==> config.mk <==
export PLATFORM = asap7
export DESIGN_NAME = cpu_run_ctrl
export DESIGN_NICKNAME = d
export VERILOG_FILES = /design/src/rtl/cpu_run_ctrl.sv
export SDC_FILE = /design/constraint.sdc
export NUM_CORES = 1
export LEC_CHECK = 0
export BUFFER_PORTS_ARGS = -buffer_cell BUFx2_ASAP7_75t_R
export CORE_MARGIN = 2
export CORE_UTILIZATION = 30
export CORNER = TC
export DETAILED_ROUTE_END_ITERATION = 8
export PLACE_DENSITY_LB_ADDON = 0.12
export SLEW_MARGIN = 20
export SYNTH_ARGS = -nofsm -noshare
export SYNTH_HDL_FRONTEND = slang
export SYNTH_SLANG_ARGS = --single-unit
==> constraint.sdc <==
# times in ps, capacitances in fF
create_clock -name Clk -period 308 [get_ports Clk]
set_input_delay 61.6 -clock Clk [delete_from_list [all_inputs] [get_ports Clk]]
set_output_delay 61.6 -clock Clk [all_outputs]
set_load 1 [all_outputs]
==> src/rtl/cpu_run_ctrl.sv <==
// Run controller: Start-fall launches program ProgSel (LOAD 1 cycle, then RUN until Halt/watchdog), Ack on finish.
// Optional single-step gating of Run when CPU_RUN_CTRL_STEP_EN is defined; no backpressure, Start is a level handshake.
module cpu_run_ctrl #(
  parameter int PC_W        = 10,
  parameter int NUM_PROGS   = 3,
  parameter int SEL_W       = 2,
  parameter logic [NUM_PROGS*PC_W-1:0] PROG_BASE = {10'd256, 10'd128, 10'd0},
  parameter int CYC_W       = 16,
  parameter int TIMEOUT_CYC = 0
) (
  input  logic             Clk,
  input  logic             Reset,
  input  logic             Start,
  input  logic [SEL_W-1:0] ProgSel,
  input  logic             Halt,
`ifdef CPU_RUN_CTRL_STEP_EN
  input  logic             StepMode,
  input  logic             Step,
`endif
  output logic             PcLoad,
  output logic [PC_W-1:0]  PcInit,
  output logic             Run,
  output logic             Ack,
  output logic             Busy,
  output logic [CYC_W-1:0] CycleCount,
  output logic [1:0]       Fault
);

  typedef enum logic [1:0] {IDLE, LOAD, RUN, DONE} state_t;

  state_t             state_q, state_d;
  logic               start_q;
  logic [PC_W-1:0]    pc_init_q, pc_init_d;
  logic               ack_q, ack_d;
  logic [CYC_W-1:0]   cyc_q, cyc_d;
  logic [1:0]         fault_q, fault_d;

  logic               launch, start_rise, run_act, prog_ok;
  logic [PC_W-1:0]    base;
  logic [CYC_W-1:0]   cnt_inc;

`ifdef CPU_RUN_CTRL_STEP_EN
  logic step_q, step_fire_q;

  always_ff @(posedge Clk or posedge Reset) begin
    if (Reset) begin
      step_q      <= 1'b0;
      step_fire_q <= 1'b0;
    end else begin
      step_q      <= Step;
      step_fire_q <= Step & ~step_q;
    end
  end

  assign run_act = (state_q == RUN) && (!StepMode || step_fire_q);
`else
  assign run_act = (state_q == RUN);
`endif

  assign launch     = start_q & ~Start & ((state_q == IDLE) || (state_q == DONE));
  assign start_rise = ~start_q & Start;
  // Count saturates at all-ones rather than wrapping.
  assign cnt_inc    = (&cyc_q) ? cyc_q : cyc_q + 1'b1;

  always_comb begin
    base    = '0;
    prog_ok = 1'b0;
    for (int i = 0; i < NUM_PROGS; i++) begin
      if (ProgSel == SEL_W'(i)) begin
        base    = PROG_BASE[i*PC_W +: PC_W];
        prog_ok = 1'b1;
      end
    end
  end

  always_comb begin
    state_d   = state_q;
    pc_init_d = pc_init_q;
    ack_d     = ack_q;
    cyc_d     = cyc_q;
    fault_d   = fault_q;
    case (state_q)
      IDLE, DONE: begin
        if (state_q == DONE && start_rise) ack_d = 1'b0;
        if (launch) begin
          cyc_d   = '0;
          fault_d = 2'b00;
          ack_d   = 1'b0;
          if (prog_ok) begin
            pc_init_d = base;
            state_d   = LOAD;
          end else begin
            state_d = DONE;
            fault_d = 2'b10;
            ack_d   = 1'b1;
          end
        end
      end
      LOAD: state_d = RUN;
      RUN: begin
        if (run_act) begin
          cyc_d = cnt_inc;
          // Halt takes priority over a watchdog expiring on the same edge.
          if (Halt) begin
            state_d = DONE;
            ack_d   = 1'b1;
            fault_d = 2'b00;
          end else if (TIMEOUT_CYC != 0 && cnt_inc == CYC_W'(TIMEOUT_CYC)) begin
            state_d = DONE;
            ack_d   = 1'b1;
            fault_d = 2'b01;
          end
        end
      end
      default: state_d = IDLE;
    endcase
  end

  always_ff @(posedge Clk or posedge Reset) begin
    if (Reset) begin
      state_q   <= IDLE;
      start_q   <= 1'b0;
      pc_init_q <= '0;
      ack_q     <= 1'b0;
      cyc_q     <= '0;
      fault_q   <= 2'b00;
    end else begin
      state_q   <= state_d;
      start_q   <= Start;
      pc_init_q <= pc_init_d;
      ack_q     <= ack_d;
      cyc_q     <= cyc_d;
      fault_q   <= fault_d;
    end
  end

  assign PcLoad     = (state_q == LOAD);
  assign PcInit     = pc_init_q;
  assign Run        = run_act;
  assign Ack        = ack_q;
  assign Busy       = (state_q == LOAD) || (state_q == RUN);
  assign CycleCount = cyc_q;
  assign Fault      = fault_q;

endmodule

==> summary.md, run 1 <==
| Metric | Value |
|---|---|
| Slowest-stage cell, CP | DFFASRHQNx1 |
| Clock root buffer | BUFx2 |
| Core Region | 67.8 um2 |
| Die H | 12.4 um |
| Share of cells above drive strength 1 | between 30 and 40% |
| Final Instance Area | between 20 and 30 um2 |
| Clock Path Buffers | 2 |
| Leak Pwr | 18.7 nW |
| First-pass GRT wire length | 816 um |
| Site row count | 30 |
| RSZ-0062 raised after global routing | no |
| Synthesized cell area | around 21 um2 |
| Max-cap violations | 0 |
| Yosys top cell by area | DFFASRHQNx1 |
| Post-synth ARST share | between 90% and 100% |
| Final Hold Fails | 0 |
| Via count | 1,681 |
| Type of origin of the critical path | flip-flop |
| GR Util M4 | 1.78% |
| DP Wirelength | 395 um |
| Final WL | 510 um |
| Placed Cells | 270 |
| GRT overflow | 0 |
| Pwr dens | 11,600 nW/um2 |
| DR iter-0 viols | 44 |
| Synthesis-to-layout area growth | 24.3% |
| Share of the yosys chip area belonging to registers | 40.7% |
| TritonCTS clock tree | built |
| Grt M2 use | a little under a tenth |
| Minimum clock period | 288 ps |
| Synth top area share | between 40% and 50% |
| Total clock sinks | 23 |
| Max Slew Vio Count | 0 |
| Antenna Nets Post-Route | 0 |
| TritonRoute pass-1 iters | 4 |
| CP peak stage delay | around 85 ps |
| Distinct cells, synth | 39 |
| # fillers | 374 |
| Vias per cell | 6.09 |
| Gr usage total | a little over 4% |
| Die width | 12.4 um |
| Synth Area per Inst | 0.135 um2 |
| N_diodes | 0 |
| Largest net degree at the start of global routing | 24 |
| # DRC | 0 |
| Worst-path fanout max | 4 |
| Status | completed |
| Vias in the first global route | approximately 1,600 |
| Synth Register Bits | 23 |
| Clk pin slew, worst setup/hold paths | 40 ps |
| IO Pins | 38 |
| Post-CTS Hold Buffers | 0 |
| CP required | 246 ps |
| Most common library cells after synthesis | INVx1 (26), DFFASRHQNx1 (23), BUFx2 (10) |
| Most common cell in the synthesized netlist | INVx1 |
| Crit path kind | reg2out |
| Initial Util | roughly a third |
| GR peak layer | M2 |
| H-tree lvl count | 1 |
| Register area | 8.72 um2 |
| Cells after synthesis | 158 |
| Max VDD drop | 2.38 mV |
| Power, Total | between 0.0003 and 0.0004 W |
| Dpl cell area | 26.1 um2 |
| Ys Warns | 1 |
| Worst-skew pair later-pin latency | 49 ps |
| GRT M3 Usage | 7.91% |
| HP Class | in2reg |
| Worst slew margin | 36.9% |
| Dominant synthesized flop cell | DFFASRHQNx1 |
| Data arrival time of the critical path | 226 ps |
| CP cell instances | BUFx3 -> XOR2x2 -> BUFx2 |
| Slew @ Worst Pin | a little over 200 ps |
| Setup TNS | 0 ps |
| Final core occ | 39.2% |
| Crit end category | output port |
| Clock Skew | 4.30 ps |
| Final setup viols | 0 |
| Leading post-synthesis cells by cell area | DFFASRHQNx1 (41%), INVx1 (5.3%), AO221x1 (4.1%) |
| Multi-input logic area | 10.1 um2 |
| Final worst path period share | slightly above 90% |
| Post-Layout Cell Count | 276 |
| Drt wl/cell | 1.85 um |
| Die area | 155 um2 |
| Final #Nets | about 220 |
| IO buf count | 28 |
| Cts bufs inserted | 3 |
| FMAX | 3.47 GHz |
| RD Place Congestion | around 0.53 |
==> sequential cells by signal, summed over array words and instances (netlist names) <==
name	cells
Ack	1
CycleCount	16
Fault	1
PcInit	2
start_q	1
state_q	2
==> layer usage <==
layer  vias to the layer above  routed length, um
M7                           -                  0
M6                           0                  0
M5                           0                 19
M4                          22                 52
M3                         107                239
M2                         921                198
M1                         631                  -
==> power breakdown <==
group / internal (W) / leakage [nW] / switching [W]
logic: 0.0000796 / 14.9 / 0.0000946
clock network: 0.0000133 / 0.273 / 0.0000277
registers: 0.0000827 / 3.54 / 0.0000119
==> stage by stage <==
stage | hold slack [ps] | setup slack, ps
3_5_place_dp | 59.1 | 36.0
5_1_grt | 4.22 | 11.1
2_1_floorplan | 51.2 | 46.7
6_report | 8.61 | 20.0
4_1_cts | 6.57 | 1.86
3_3_place_gp | 58.1 | 36.8
==> cells by family (layout without fill, tap and decap cells) <==
kind of cell	Yosys count	in the layout	share of synthesized area, %
AO/OA/AOI/OAI	40	40	23.3
buffers and inverters	43	71	11.6
XOR/XNOR	1	1	0.749
AND/OR/NAND/NOR	48	48	22.5
flip-flops	23	23	40.7
other	2	32	0.409
adder cells (fa/ha/maj)	1	1	0.613
==> cell usage in the layout (no fill, tap or decap), types with 3 or more instances in the layout <==
cell	synthesis	routed
BUFx2	10	32
INVx1	26	25
DFFASRHQNx1	23	23
TIEHIx1	1	23
BUFx3	4	10
AO21x1	9	9
TIELOx1	1	9
OR3x1	8	8
NOR2x1	7	7
AND3x1	7	7
AO221x1	6	6
OR4x1	5	5
AND2x2	5	5
AND4x1	4	4
OAI21x1	4	4
OA211x2	3	3
AO32x1	3	3
OA21x2	3	3
NAND2x1	3	3
==> worst max-delay path, delay by kind of cell (launching register included) <==
kind                   cells  cell delay, ps
buffers and inverters      2              53
flip-flops                 1              85
XOR/XNOR                   1              38
==> what timing repair did <==
action | 4_1_cts | 5_1_grt
setup buffers | 2 | 0
resized for setup | 0 | 1
setup endpoints to repair | 1 | 1
==> final cells by class <==
type | count | share of cell area (%)
multi-input cells | 90 | 38.0
flip-flops and latches | 23 | 32.8
repair buffers | 39 | 11.5
well taps | 60 | 6.58
tie cells | 32 | 5.26
inverters | 28 | 4.82
clock buffers | 4 | 1.10
==> worst paths after layout <==
path | from | to | slack [ps] | cells past startpoint
max in group asynchronous | Reset | CycleCount[12]$_DFFE_PP0P_ | 217 | 2
worst min register to register | CycleCount[15]$_DFFE_PP0P_ | CycleCount[15]$_DFFE_PP0P_ | 56 | 1
worst min-delay path | Start | start_q$_DFF_PP0_ | 9 | 1
min in group asynchronous | Reset | CycleCount[1]$_DFFE_PP0P_ | 57 | 2
worst max register to register | CycleCount[2]$_DFFE_PP0P_ | CycleCount[14]$_DFFE_PP0P_ | 28 | 5
worst max-delay path | state_q[0]$_DFFE_PP0P_ | Busy | 20 | 3
(Power assumes the default switching activity.)
==> run 2: changes to the inputs <==
--- a/config.mk
+++ b/config.mk
@@ -11,6 +11,7 @@
 export CORNER = TC
 export DETAILED_ROUTE_END_ITERATION = 8
 export PLACE_DENSITY_LB_ADDON = 0.12
+export REMOVE_ABC_BUFFERS = 1
 export SLEW_MARGIN = 20
 export SYNTH_ARGS = -nofsm -noshare
 export SYNTH_HDL_FRONTEND = slang
==> summary.md, run 2 (synthesis results as in run 1) <==
| Metric | Value |
|---|---|
| Post_cts resized | 0 |
| GR Util M4 | 1.67% |
| Antenna Nets Post-Route | 0 |
| # DRC | 0 |
| Crit path kind | reg2out |
| Die area | 155 um2 |
| Minimum clock period | roughly 290 ps |
| Core Region | 67.8 um2 |
| DP Wirelength | 392 um |
| GRT overflow | 0 |
| # fillers | 366 |
| H-tree lvl count | 1 |
| Worst-path fanout max | 10 |
| Max Slew Vio Count | 0 |
| Worst slew margin | 35.3% |
| Status | completed |
| Setup TNS | 0 ps |
| Vias per cell | 6.08 |
| Final WL | 503 um |
| Final Instance Area | 26.5 um2 |
| Vias in the first global route | 1,554 |
| Total clock sinks | 23 |
| Most frequent cells in the layout | BUFx2 (31), INVx1 (26), DFFASRHQNx1 (23), TIEHIx1 (23) |
| Slew @ Worst Pin | 207 ps |
| Via count | between 1,500 and 2,000 |
| Cts bufs inserted | 3 |
| Crit end category | output port |
| GRT M3 Usage | 7.74% |
| Site row count | 30 |
| Clock Path Buffers | 2 |
| Commonest non-fill, non-tap cell in the layout | BUFx2 |
| CP required | between 200 and 250 ps |
| Max VDD drop | 2.42 mV |
| Post-Layout Cell Count | around 270 |
| GR peak layer | M2 |
| Die H | 12.4 um |
| Place WS | ~38 ps |
| Leak Pwr | ~18 nW |
| N_diodes | 0 |
| IO Pins | 38 |
| Post-CTS Hold Buffers | 0 |
| Largest net degree at the start of global routing | 24 |
| Clock Skew | 4.39 ps |
| Type of origin of the critical path | flip-flop |
| R2R setup slack | around 37 ps |
| Final worst path period share | between 90% and 100% |
| Placed Cells | ~270 |
| DR iter-0 viols | 41 |
| TritonRoute pass-1 iters | 4 |
| First-pass GRT wire length | 803 um |
| Gr usage total | 3.98% |
| Final core occ | 39.1% |
| Final Hold Fails | 0 |
| RD Place Congestion | between 0.5 and 0.6 |
| Clk pin slew, worst setup/hold paths | 43 ps |
| Drt wl/cell | 1.84 um |
| Data arrival time of the critical path | 228 ps |
| Max reg flops | 16 |
| Final Worst Setup Slack | 18.7 ps |
| Worst-skew pair later-pin latency | 50 ps |
| Synthesis-to-layout area growth | 23.8% |
| Register area | between 8 and 9 um2 |
| Pwr dens | 12,100 nW/um2 |
| RSZ-0062 raised after global routing | no |
| Final setup viols | 0 |
| Grt M2 use | 8.68% |
| Clock root buffer | BUFx2 |
| Final #Nets | around 220 |
| Multi-input logic area | 10.1 um2 |
| Initial Util | 31.6% |
| TritonCTS clock tree | built |
| FMAX | 3.46 GHz |
| Die width | 12.4 um |
| IO buf count | 28 |
| Max-cap violations | 0 |
| HP Class | in2reg |
| Share of cells above drive strength 1 | 31.8% |
| Dpl cell area | 25.9 um2 |
-- run 2: cell types whose count changed in the layout (fill, tap and decap cells not counted) --
cell,before,now
BUFx6f,1,0
INVx2,2,1
INVx1,25,26
BUFx10,0,1
BUFx3,10,9
BUFx2,32,31
-- run 2: layout make-up --
class / instances / share of cell area (%)
clock buffer: 4 / 1.60
sequential: 23 / 32.9
timing repair buffer: 37 / 10.7
tie: 32 / 5.28
multi-input combinational: 90 / 38.1
tap: 60 / 6.60
inverter: 28 / 4.79
-- run 2: metrics by stage --
step | hold WS, ps | total power (W)
after global placement | 57.9 | 0.000266
after CTS | 3.74 | 0.000319
final | 5.45 | 0.000320
after global routing | 1.29 | 0.000337
after floorplan | 51.2 | 0.000215
after detailed placement | 58.1 | 0.000266
-- run 2: what timing repair did --
action	in CTS	in global routing
setup buffers	0	2
endpoints found under the setup margin	0	2
endpoints found under the hold margin	0	0
-- run 2: where the power goes --
| group | leakage, nW | switching, W | internal [W] |
|---|---|---|---|
| Sequential | 3.54 | 0.00000965 | 0.0000826 |
| Clock | 0.512 | 0.0000291 | 0.0000237 |
| Combinational | 14.3 | 0.0000948 | 0.0000796 |
| Total | 18.3 | 0.000134 | 0.000186 |
-- run 2: per-layer routing --
metal  wire [um]  up-vias  share of wire, %
M1             -      627                 -
M2           204      922                41
M3           232       91                46
M4            38       27               7.6
M5            27        0               5.4
M6             0        0                 0
M7             0        -                 0
-- run 2: worst paths after layout --
check / start / end / cells after the start
max in group asynchronous: Reset / CycleCount[9]$_DFFE_PP0P_ / 2
worst max-delay path: state_q[1]$_DFFE_PP0P_ / Run / 4
min in group asynchronous: Reset / state_q[1]$_DFFE_PP0P_ / 2
worst min register to register: CycleCount[15]$_DFFE_PP0P_ / CycleCount[15]$_DFFE_PP0P_ / 1
worst max register to register: CycleCount[2]$_DFFE_PP0P_ / CycleCount[1]$_DFFE_PP0P_ / 5
worst min-delay path: Start / start_q$_DFF_PP0_ / 1
-- run 2: worst max-delay path, cell delays in order (launching register included) --
cell,delay [ps]
DFFASRHQNx1,76
INVx3,24
NAND2x2,12
INVx1,31
BUFx2,31
==> run 3: changes to the inputs <==
==> constraint.sdc (replaced) <==
# times in ps, capacitances in fF
create_clock -name Clk -period 310 [get_ports Clk]
set_input_delay 62 -clock Clk [delete_from_list [all_inputs] [get_ports Clk]]
set_output_delay 62 -clock Clk [all_outputs]
set_load 1 [all_outputs]
==> summary.md, run 3 (synthesis results as in run 1) <==
| Metric | Value |
|---|---|
| TritonRoute pass-1 iters | 4 |
| Crit end category | output port |
| Final setup viols | 0 |
| Post_cts resized | 0 |
| WL M4 | 43 um |
| WL M3 | ~230 um |
| Die H | roughly 12 um |
| Vias in the first global route | 1,553 |
| TritonCTS clock tree | built |
| Synthesis-to-layout area growth | 23.0% |
| Worst-skew pair later-pin latency | around 49 ps |
| Setup TNS | 0 ps |
| Worst reg2reg path startpoint | CycleCount[2]$_DFFE_PP0P_ |
| CP cell instances | INVx3 -> NAND2x2 -> INVx1 -> BUFx2 |
| # fillers | 353 |
| Drt wl/cell | 1.84 um |
| Max Slew Vio Count | 0 |
| Placed Cells | 268 |
| Data arrival time of the critical path | about 230 ps |
| Antenna Nets Post-Route | 0 |
| Type of origin of the critical path | flip-flop |
| RD Place Congestion | 0.572 |
| RR Endpoint | CycleCount[1]$_DFFE_PP0P_ |
| Initial Util | 31.6% |
| Final WL | 502 um |
| Leak Pwr | 18.1 nW |
| Clk pin slew, worst setup/hold paths | 41 ps |
| Gr usage total | just under 4% |
| Post-CTS Setup Bufs | 0 |
| Slowest-stage cell, CP | DFFASRHQNx1 |
| First-pass GRT wire length | 784 um |
| Clock Skew | 4.35 ps |
| Largest net degree at the start of global routing | 24 |
| Minimum clock period | 287 ps |
| Worst Hold Path EP | start_q$_DFF_PP0_ |
| N_diodes | 0 |
| CP required | between 200 and 250 ps |
| Die area | around 150 um2 |
| HP Class | in2reg |
| Status | completed |
| H-tree lvl count | 1 |
| Vias per cell | roughly 6.0 |
| Crit path kind | reg2out |
| Worst-path fanout max | 10 |
| GRT overflow | 0 |
| Clock root buffer | BUFx2 |
| Cts bufs inserted | 3 |
| R2R setup slack | 41 ps |
| CP peak stage delay | 76 ps |
| Final #Nets | 220 |
| IO Pins | 38 |
| Clock Path Buffers | 2 |
| FMAX | 3.48 GHz |
| Post-CTS Hold Buffers | 0 |
| IO buf count | 28 |
| DR iter-0 viols | 52 |
| Max-cap violations | 0 |
| Hold Path Depth | 1 |
| Top Metal Used | M5 |
| Die width | 12.4 um |
| Final Hold Fails | 0 |
| Commonest non-fill, non-tap cell in the layout | BUFx2 |
| DP Wirelength | 392 um |
| Via count | 1,641 |
| Max VDD drop | 1.97 mV |
| Min-delay src | Start |
| Pwr dens | between 10,000 and 15,000 nW/um2 |
| Final worst path period share | 92.6% |
| Total clock sinks | 23 |
| Top Family by Delay on Critical Path | buffers and inverters |
| Core Region | 67.8 um2 |
| RSZ-0062 raised after global routing | no |
| Worst slew margin | 36.2% |
| # DRC | 0 |
| Share of cells above drive strength 1 | a little under a third |
| Buf/Inv on CP | 3 |
| Site row count | 30 |
| Worst setup path start | state_q[1]$_DFFE_PP0P_ |
| Wl on M2 | 201 um |
| Post-Layout Cell Count | 273 |
| Most frequent cells in the layout | BUFx2 (32), INVx1 (26), DFFASRHQNx1 (23), TIEHIx1 (23) |
| Slew @ Worst Pin | 204 ps |
| Max reg flops | 16 |
| Worst R2R Path Depth | 5 |
## run 3: changes by cell type in the layout (fill, tap and decap cells not counted), sizes merged
| cell | before | now |
|---|---|---|
| BUF | 41 | 40 |
## run 3: worst max-delay path by stage
stage / cells past startpoint / endpoint / slack, ps
2_1_floorplan: 4 / CycleCount[9]$_DFFE_PP0P_ / 29
3_3_place_gp: 4 / CycleCount[4]$_DFFE_PP0P_ / 40
3_5_place_dp: 4 / CycleCount[9]$_DFFE_PP0P_ / 43
4_1_cts: 3 / Run / 6
5_1_grt: 4 / Run / 10
6_report: 4 / Run / 23
## run 3: power by group
group / internal, W / switching, W / total [W]
combinational: 0.0000788 / 0.0000938 / 0.000173
sequential: 0.0000821 / 0.0000103 / 0.0000924
clock: 0.0000132 / 0.0000277 / 0.0000409
## run 3: layer usage
metal | up-vias | track usage [%]
M4 | 28 | 1.73
M7 | - | 0
M3 | 84 | 7.52
M6 | 0 | 0
M2 | 904 | 8.52
M1 | 625 | -
M5 | 0 | 1.53
## run 3: worst reg2reg max path: cells and delay by family (launching register included)
kind                   cells  stage delay [ps]
AND/OR/NAND/NOR            2               94
flip-flops                 1               79
AO/OA/AOI/OAI              2               48
buffers and inverters      1               34
## run 3: area by class of cell
cell class | instances | area (um2) | area share, %
Timing Repair Buffer | 36 | 2.80 | 10.6
Inverter | 28 | 1.27 | 4.82
Sequential cell | 23 | 8.72 | 33.1
Tap cell | 60 | 1.75 | 6.64
Clock buffer | 4 | 0.292 | 1.11
Multi-Input combinational cell | 90 | 10.1 | 38.4
Tie cell | 32 | 1.40 | 5.32
## run 3: metrics by stage
step	hold slack (ps)	util (%)	power [W]	instance area, um2	setup slack (ps)
after CTS	5.76	38.6	0.000304	26.2	6.16
after global routing	4.54	38.8	0.000322	26.3	9.85
after detailed placement	58.5	38.2	0.000264	25.9	43.3
after floorplan	51.6	-	0.000213	21.5	29.0
final	7.50	38.8	0.000306	26.3	23.0
after global placement	57.9	38.2	0.000264	25.9	40.0
